## src/rtl/t_flip_flop_pkg.sv

```systemverilog
// Shared definitions for the toggle flip-flop bank: width limit and next-state rule.
// Latency: n/a (package only).
// Backpressure: none.
package t_flip_flop_pkg;

    localparam int MAX_WIDTH = 64;

    // Next value of one flip-flop; priority is reset, then load, then enabled toggle, else hold.
    function automatic logic toggle_next(
        input logic q,
        input logic t,
        input logic en,
        input logic load,
        input logic d,
        input logic rst,
        input logic rst_val
    );
        if (rst)
            return rst_val;
        else if (load)
            return d;
        else if (en)
            return q ^ t;
        else
            return q;
    endfunction

endpackage

```

## src/rtl/t_flip_flop_cell.sv

```systemverilog
// Single T flip-flop with clock enable, parallel load and synchronous reset.
// Latency: q and toggled update one cycle after the sampling edge.
// Backpressure: none; every edge is consumed.
module t_flip_flop_cell
    import t_flip_flop_pkg::*;
#(
    parameter logic RESET_VAL = 1'b0
) (
    input  logic clk,
    input  logic rst,
    input  logic t,
    input  logic en,
    input  logic load,
    input  logic d,
    output logic q,
    output logic toggled
);

    logic nxt;

    assign nxt = toggle_next(q, t, en, load, d, rst, RESET_VAL);

    // toggled is simply "did q change", except that a reset edge always reports no change.
    always_ff @(posedge clk) begin
        q       <= nxt;
        toggled <= rst ? 1'b0 : (q ^ nxt);
    end

endmodule

```

## src/rtl/t_flip_flop.sv

```systemverilog
// Bank of WIDTH independent T flip-flops with enable, load, inverse and change flags.
// Latency: Q/toggled one cycle after the sampling edge; Q_n combinational from Q.
// Backpressure: none; every edge is consumed.
module t_flip_flop
    import t_flip_flop_pkg::*;
#(
    parameter int               WIDTH     = 1,
    parameter logic [WIDTH-1:0] RESET_VAL = '0
) (
    input  logic             clk,
    input  logic             rst,
    input  logic [WIDTH-1:0] T,
    input  logic             en,
    input  logic             load,
    input  logic [WIDTH-1:0] d,
    output logic [WIDTH-1:0] Q,
    output logic [WIDTH-1:0] Q_n,
    output logic [WIDTH-1:0] toggled
);

    generate
        if (WIDTH < 1 || WIDTH > MAX_WIDTH) begin : g_bad_width
            $error("t_flip_flop: WIDTH out of range 1..64");
        end
    endgenerate

    for (genvar i = 0; i < WIDTH; i++) begin : g_cell
        t_flip_flop_cell #(
            .RESET_VAL (RESET_VAL[i])
        ) u_cell (
            .clk     (clk),
            .rst     (rst),
            .t       (T[i]),
            .en      (en),
            .load    (load),
            .d       (d[i]),
            .q       (Q[i]),
            .toggled (toggled[i])
        );
    end

    assign Q_n = ~Q;

endmodule

```

## config.mk

```make
export PLATFORM = ihp-sg13g2
export DESIGN_NAME = t_flip_flop
export DESIGN_NICKNAME = d
export VERILOG_FILES = /design/src/rtl/t_flip_flop_pkg.sv /design/src/rtl/t_flip_flop_cell.sv /design/src/rtl/t_flip_flop.sv
export SDC_FILE = /design/constraint.sdc
export NUM_CORES = 1
export LEC_CHECK = 0
export BUFFER_PORTS_ARGS = -buffer_cell sg13g2_buf_4
export CAP_MARGIN = 40
export CORE_AREA = 25 25 88 91
export DETAILED_ROUTE_END_ITERATION = 6
export DIE_AREA = 0 0 113 116
export SETUP_SLACK_MARGIN = 0.02
export SYNTH_ARGS = -nofsm -noshare
export SYNTH_HDL_FRONTEND = slang
export SYNTH_SLANG_ARGS = --single-unit
```

## constraint.sdc

```tcl
create_clock -name clk -period 0.8 [get_ports clk]
set_input_delay 0.2 -clock clk [delete_from_list [all_inputs] [get_ports clk]]
set_output_delay 0.2 -clock clk [all_outputs]
set_load 0.01 [all_outputs]
```

==> qor.txt, run 1 <==
Placed Cells = 22
highest routed metal layer = Metal4
# hold bufs at CTS = 0
CTS Root Cell = buf_2
minimum clock period = 0.694 ns
Total Routing Usage GR = 0.916%
post-CTS resize count = 0
# setup viols final = 0
vias in the first global route = 153
status = finished clean
setup_tns = 0 ns
largest net degree at the start of global routing = 6
Metal4 WL = 1 um
clock slew at reported path FFs = 0.02 ns
synth unique cells = 9
vias = 131
fraction of layout cells with a size suffix above 1 = 44.0%
max frequency = 1440 MHz
Leakage = 229 nW
CTS tree = done
mean area per synthesized cell = 15.5 um2
commonest non-fill, non-tap cell in the layout = buf_4
Max Root-Sink Buffers = 2
Fill cells = 312
drt pass-1 iters = 2
die area = 13100 um2
Tap Cells = 0
sequential area share after synthesis = 48.6%
Hold Vio Cnt, Final = 0
pwr/cell area = 866 nW/um2
RSZ-0062 raised after global routing = no
max-fanout violation count = 0
CP Max Fanout = 5
1st-iter DRT viols = 3
Reg-to-Reg Start = g_cell[0].u_cell.q
IO Port Bufs = 8
GP Congestion = 0.502
worst skew pair latency = 0.13 ns
Overall Power = 305 uW
Yosys Warn Count = 1
setup bufs post-CTS = 0
Worst Max-Slew Pin Slew = 0.109 ns
WP data required = 0.60 ns
Syn Std Cell Area = 201 um2
Post-DRT Antenna Nets = 0
DRT Metal2 WL = 195 um
r2r setup slk = 0.17 ns
Starting Density = 5.02%
Area Growth Syn to Fin = 74.8%
WL per Instance = 27.5 um
total CTS buffers = 3
hold path depth = 2
Core ar. = 4010 um2
Hold Startpoint = rst
die height = 116 um
max_slew headroom = 95.7%
nets = 33
first-pass GRT wire length = 1.05 mm
# IOs = 9
Antenna Cells = 0
crit path kind = flip-flop to primary output
worst min-delay path class = input pin to flip-flop
DRC errors left = 0
Post-DP HPWL = 575 um
type of origin of the critical path = flip-flop
Die Width = 113 um
CP endpoint kind = primary output
DRT Wirelength = 687 um
grt total ovfl = 0
Hold Slack = 0.200 ns
Cell Count, Final, Fillers Out = 25
synth top area cells = dfrbpq_1 (49%), a21oi_1 (14%), nor2b_1 (9.0%)
FF-to-FF path depth = 3
via/cell ratio = 5.24
post-synthesis register bit count = 2
Max Slew Vio Count = 0
CP arrival = 0.49 ns
area leader, netlist = dfrbpq_1
Worst VDD drop = 2.99 mV
CTS Sinks = 2
Synth Instances = 13
routed length on Metal3 = 489 um
r2r endpoint = g_cell[0].u_cell.toggled
worst clock skew = 0.00116 ns
most frequent cells in the layout = buf_4 (8), a21oi_1 (3), buf_2 (3)
H-tree Lvls = 1
initial antenna violation count = 0
Post-Place Setup Slack = 0.133 ns
final worst setup slack = 0.106 ns
Max Cap Viol = 0
Tcrit/Tclk final = 86.7%
# rows = 17
share of the synthesized area in the top cell type = 48.6%
Worst Hold Endpoint = g_cell[0].u_cell.toggled
where the power goes:
| part | total, mW | internal (mW) | switching, mW |
|---|---|---|---|
| registers | 0.148 | 0.144 | 0.00408 |
| logic | 0.0495 | 0.0310 | 0.0186 |
| clock network | 0.107 | 0.0726 | 0.0346 |
| total | 0.305 | 0.247 | 0.0572 |
layer usage:
| metal | up-vias | GRT usage [%] |
|---|---|---|
| Metal5 | - | 0 |
| Metal4 | 0 | 0 |
| Metal3 | 2 | 2.35 |
| Metal2 | 62 | 1.16 |
| Metal1 | 67 | - |
flip-flops by register name, indices dropped and copies added, names as in the netlist:
name,flops
g_cell.u_cell.q,1
g_cell.u_cell.toggled,1
worst max path at each step:
stage / from / end / slack [ns] / depth (start not counted)
detailed placement: en / g_cell[0].u_cell.q / 0.13 / 4
global placement: en / g_cell[0].u_cell.q / 0.15 / 4
floorplan: g_cell[0].u_cell.q / g_cell[0].u_cell.toggled / 0.22 / 3
CTS: g_cell[0].u_cell.q / Q_n / 0.09 / 2
finish: g_cell[0].u_cell.q / Q_n / 0.11 / 2
global route: g_cell[0].u_cell.q / Q_n / 0.04 / 2
stage by stage:
step           utilization [%]  cell area (um2)
2_1_floorplan                -              209
3_3_place_gp              8.10              325
3_5_place_dp              8.10              325
4_1_cts                   8.78              352
5_1_grt                   8.78              352
6_report                  8.78              352
cell families after synthesis:
| logic type | after synthesis | share of synthesized area (%) |
|---|---|---|
| AOI/OAI and AO/OA | 4 | 19.8 |
| and+or+nand+nor | 4 | 18.0 |
| DFF | 2 | 48.6 |
| xor gates and xnor gates | 1 | 7.21 |
| buffers and inverters | 1 | 2.70 |
| other | 1 | 3.60 |
worst max-delay path, stage by stage, from the launching register on:
cell and delay (ns):
dfrbpq_1 0.23, inv_1 0.05, buf_4 0.08
cell usage after synthesis, drive strengths merged:
master	count
xnor2	1
nand3	1
a21o	1
tiehi	1
inv	1
nor2b	2
nor3	1
dfrbpq	2
a21oi	3
layout make-up:
| cell class | count | area, um2 | share of cell area (%) |
|---|---|---|---|
| Clock buffer | 3 | 27.2 | 7.73 |
| Sequential cell | 2 | 98.0 | 27.8 |
| Timing Repair Buffer | 8 | 116 | 33.0 |
| Tie cell | 2 | 14.5 | 4.12 |
| Inverter | 1 | 5.44 | 1.55 |
| Multi-Input combinational cell | 9 | 90.7 | 25.8 |
Power figures use the tool's default switching activity.
==> run 2: changes to the inputs <==
- PLACE_DENSITY: default -> 0.3
==> run 2 against run 1 <==
Against the previous run: largest cell class unchanged; combinational power is 4% lower; maximum frequency grew 1.3%; utilization is the same; cell count is the same; power shrank 1.7%; die area unchanged; setup slack gained 0.0087 ns.
==> qor.txt, run 2 (synthesized netlist as in run 1, its figures left out) <==
DRC errors left = 0
H-tree Lvls = 1
final worst setup slack = 0.115 ns
Post-DP HPWL = 571 um
# IOs = 9
worst clock skew = 0.0000262 ns
Starting Density = 5.02%
Max Cap Viol = 0
total CTS buffers = 3
CTS Root Cell = buf_2
Worst Max-Slew Pin Slew = 0.109 ns
post-CTS resize count = 0
setup_tns = 0 ns
Max Root-Sink Buffers = 2
final core utilization = 8.78%
Post-Place Setup Slack = 0.117 ns
die height = 116 um
IO Port Bufs = 8
status = finished clean
vias in the first global route = 118
GP Congestion = 0.482
busiest grt layer = Metal3
1st-iter DRT viols = 6
max_slew headroom = 95.6%
nets = 33
via/cell ratio = 4.28
grt Metal2 use = 1.27%
Tcrit/Tclk final = 85.6%
type of origin of the critical path = flip-flop
minimum clock period = 0.685 ns
fraction of layout cells with a size suffix above 1 = 44.0%
Leakage = 228 nW
DRT Wirelength = 643 um
cell area after placement = 325 um2
first-pass GRT wire length = 864 um
die area = 13100 um2
grt Metal4 use = 0%
Total Routing Usage GR = 0.806%
worst skew pair latency = 0.12 ns
# rows = 17
pwr/cell area = 852 nW/um2
final instance area = 352 um2
CTS tree = done
CP arrival = 0.48 ns
crit path kind = flip-flop to primary output
largest net degree at the start of global routing = 6
max frequency = 1460 MHz
WL per Instance = 25.7 um
Metal3 Track Usage GR = 1.88%
Antenna Cells = 0
worst min-delay path class = input pin to flip-flop
Tap Cells = 0
initial antenna violation count = 0
CP Max Fanout = 5
CTS Sinks = 2
Hold Vio Cnt, Final = 0
clock slew at reported path FFs = 0.02 ns
CP endpoint kind = primary output
commonest non-fill, non-tap cell in the layout = buf_4
drt pass-1 iters = 2
Area Growth Syn to Fin = 74.8%
most frequent cells in the layout = buf_4 (8), a21oi_1 (3), buf_2 (3)
# hold bufs at CTS = 0
setup bufs post-CTS = 0
Post-DRT Antenna Nets = 0
Fill cells = 314
# setup viols final = 0
max-fanout violation count = 0
Core ar. = 4010 um2
Die Width = 113 um
Largest regs = g_cell.u_cell.q x1, g_cell.u_cell.toggled x1
RSZ-0062 raised after global routing = no
vias = 107
Max Slew Vio Count = 0
grt total ovfl = 0
WP data required = 0.60 ns
Worst VDD drop = 1.23 mV
==> run 2: cell counts in the layout (fill, tap and decap cells not counted) <==
No cell type changed its count.
==> run 2: cell type report <==
class,count,area [um2],share of cell area [%]
flip-flops and latches,2,98.0,27.8
multi-input cells,9,90.7,25.8
tie cells,2,14.5,4.12
repair buffers,8,116,33.0
inverters,1,5.44,1.55
clock buffers,3,27.2,7.73
==> run 2: metrics by stage <==
| step | total power [mW] | hold slack (ns) | cells |
|---|---|---|---|
| floorplan | 0.164 | 0.253 | 14 |
| global placement | 0.197 | 0.342 | 22 |
| detailed placement | 0.198 | 0.341 | 22 |
| CTS | 0.306 | 0.206 | 25 |
| global route | 0.319 | 0.200 | 25 |
| finish | 0.300 | 0.205 | 25 |
==> run 2: power breakdown <==
group / total [mW] / internal (mW) / switching (mW)
sequential: 0.148 / 0.144 / 0.00394
combinational: 0.0476 / 0.0309 / 0.0167
clock: 0.104 / 0.0725 / 0.0316
total: 0.300 / 0.247 / 0.0522
==> run 2: path summary, 6_finish.rpt <==
path	slack (ns)	cells past startpoint	from	end
setup / recovery	0.12	2	g_cell[0].u_cell.q	Q_n
hold / removal	0.21	2	rst	g_cell[0].u_cell.toggled
hold reg to reg	0.46	3	g_cell[0].u_cell.q	g_cell[0].u_cell.toggled
setup reg to reg	0.17	3	g_cell[0].u_cell.q	g_cell[0].u_cell.q
==> run 2: layer usage <==
layer | wire (um) | vias to the layer above
Metal5 | 0 | -
Metal4 | 0 | 0
Metal3 | 402 | 0
Metal2 | 241 | 38
Metal1 | - | 69
==> run 2: worst max-delay path: stages, from the launching register on <==
cell      delay [ns]
dfrbpq_1        0.23
inv_1           0.05
buf_4           0.08
==> run 3: changes to the inputs <==
- PLACE_DENSITY: 0.3 -> default
- SYNTH_HIERARCHICAL: default -> 1
==> run 3 against run 2 <==
Against the previous run: sequential share of layout area decreased by 0.70 points; clock-buffer cell count unchanged; critical path depth decreased by 1; power increased by 2.4%; design area increased by 2.6%; first-iteration DRC count decreased by 50%; cell count unchanged; sequential power about the same; critical path type unchanged.
==> qor.txt, run 3 <==
drt pass-1 iters = 2
CP Max Fanout = 5
share of the synthesized area in the top cell type = 46.6%
vias in the first global route = 153
worst skew pair latency = 0.13 ns
synth top area cells = dfrbpq_1 (47%), a21oi_1 (13%), nor2b_1 (8.6%)
Fill cells = 307
Overall Power = 307 uW
Antenna Cells = 0
H-tree Lvls = 1
WP data required = 0.60 ns
stages on the worst setup path = 1
total CTS buffers = 3
Hold Slack = 0.204 ns
pwr/cell area = 850 nW/um2
internal power contribution = 248 uW
crit-path leading delay family = flip-flops
Setup crit end = Q
minimum clock period = 0.716 ns
Post-DRT Antenna Nets = 0
RSZ-0062 raised after global routing = no
Hold Startpoint = rst
grt total ovfl = 0
Tcrit/Tclk final = 89.5%
largest net degree at the start of global routing = 6
worst min-delay path class = input pin to flip-flop
status = finished clean
# IOs = 9
most frequent cells in the layout = buf_4 (8), buf_2 (3), a21oi_1 (3)
# hold bufs at CTS = 0
setup bufs post-CTS = 0
Total Routing Usage GR = 0.869%
nets = 33
r2r setup slk = 0.15 ns
WL per Instance = 26.1 um
Largest regs = g_cell.u_cell/q x1, g_cell.u_cell/toggled x1
Crit path largest cell delay = 0.25 ns
Comb power frac = 16.1%
clock network fraction of design power = 35.3%
commonest non-fill, non-tap cell in the layout = buf_4
post-synthesis register bit count = 2
Max Slew Vio Count = 0
DRT Wirelength = 652 um
type of origin of the critical path = flip-flop
die height = 116 um
top post-synthesis cells by count = a21oi_1 (3), dfrbpq_1 (2), nor2b_1 (2)
Reg-to-Reg Start = g_cell[0].u_cell/q
CTS tree = done
sequential area share after synthesis = 46.6%
Placed Cells = 22
max_slew headroom = 94.5%
Starting Density = 5.25%
Max Cap Viol = 0
# rows = 17
max-fanout violation count = 0
Psw = 58.6 uW
DRC errors left = 0
CTS Root Cell = buf_2
vias = 123
IO Port Bufs = 8
synth unique cells = 9
Synth Instances = 13
Area Growth Syn to Fin = 71.6%
initial antenna violation count = 0
CP endpoint kind = primary output
first-pass GRT wire length = 1.00 mm
Max Root-Sink Buffers = 2
post-CTS resize count = 0
Cell Count, Final, Fillers Out = 25
Sw Share = 19.1%
r2r endpoint = g_cell[0].u_cell/toggled
die area = 13100 um2
most frequent cell after synthesis = a21oi_1
crit path kind = flip-flop to primary output
Syn Std Cell Area = 210 um2
Post-DP HPWL = 539 um
Yosys Warn Count = 4
Worst VDD drop = 1.45 mV
via/cell ratio = 4.92
Reg power frac = 48.6%
fraction of layout cells with a size suffix above 1 = 52.0%
GP Congestion = 0.501
mean area per synthesized cell = 16.2 um2
max frequency = 1400 MHz
clock slew at reported path FFs = 0.02 ns
slowest CP cell = dfrbpq_1
Worst Max-Slew Pin Slew = 0.137 ns
Die Width = 113 um
Hold Vio Cnt, Final = 0
# setup viols final = 0
Leakage = 229 nW
area leader, netlist = dfrbpq_1
Bufs and invs on worst path = 1
worst setup path start = g_cell[0].u_cell/q
1st-iter DRT viols = 3
setup_tns = 0 ns
ys flop type = dfrbpq_1
CTS Sinks = 2
Tap Cells = 0
Critical Path, Cell by Cell = buf_4
worst clock skew = 0.000924 ns
CP arrival = 0.52 ns
Core ar. = 4010 um2
FF-to-FF path depth = 3
run 3: cell count changes after synthesis:
cell    previous run  this run
nor3_1             1         0
inv_1              1         0
inv_2              0         1
nor3_2             0         1
run 3: cells by family (layout without fill, tap and decap cells):
| family | Yosys count | in the layout | synth area share, % |
|---|---|---|---|
| other cells | 1 | 2 | 3.45 |
| simple gates | 4 | 4 | 20.7 |
| compound gates | 4 | 4 | 19.0 |
| flops | 2 | 2 | 46.6 |
| buf+inv | 1 | 12 | 3.45 |
| xor+xnor | 1 | 1 | 6.90 |
run 3: per-layer routing:
layer	track usage, %	vias to the layer above	wire length (um)	share of wire (%)
Metal5	0	-	0	0
Metal4	0	0	0	0
Metal3	2.32	0	485	74
Metal2	0.985	56	166	25
Metal1	-	67	-	-
run 3: per-stage QoR:
stage	utilization [%]	cell area (um2)	setup slack (ns)
floorplan	-	218	0.208
global placement	8.33	334	0.155
detailed placement	8.33	334	0.152
CTS	9.00	361	0.0786
global route	9.00	361	0.0385
finish	9.00	361	0.0844
run 3: worst min-delay path by stage:
stage / cells past startpoint / slack (ns) / end
2_1_floorplan: 1 / 0.25 / g_cell[0].u_cell/toggled
3_3_place_gp: 2 / 0.34 / g_cell[0].u_cell/toggled
3_5_place_dp: 2 / 0.34 / g_cell[0].u_cell/toggled
4_1_cts: 2 / 0.20 / g_cell[0].u_cell/toggled
5_1_grt: 2 / 0.19 / g_cell[0].u_cell/toggled
6_report: 2 / 0.20 / g_cell[0].u_cell/toggled
run 3: power by group through the flow:
stage / registers, mW / clock network (mW) / logic, mW
2_1_floorplan: 0.150 / 0 / 0.0165
3_3_place_gp: 0.149 / 0 / 0.0491
3_5_place_dp: 0.150 / 0 / 0.0498
4_1_cts: 0.149 / 0.112 / 0.0502
5_1_grt: 0.150 / 0.120 / 0.0550
6_report: 0.149 / 0.108 / 0.0494
run 3: layout make-up:
type | count | area, um2 | area share, %
Multi-Input combinational cell | 9 | 98.0 | 27.1
Clock buffer | 3 | 27.2 | 7.54
Inverter | 1 | 7.26 | 2.01
Sequential cell | 2 | 98.0 | 27.1
Tie cell | 2 | 14.5 | 4.02
Timing Repair Buffer | 8 | 116 | 32.2
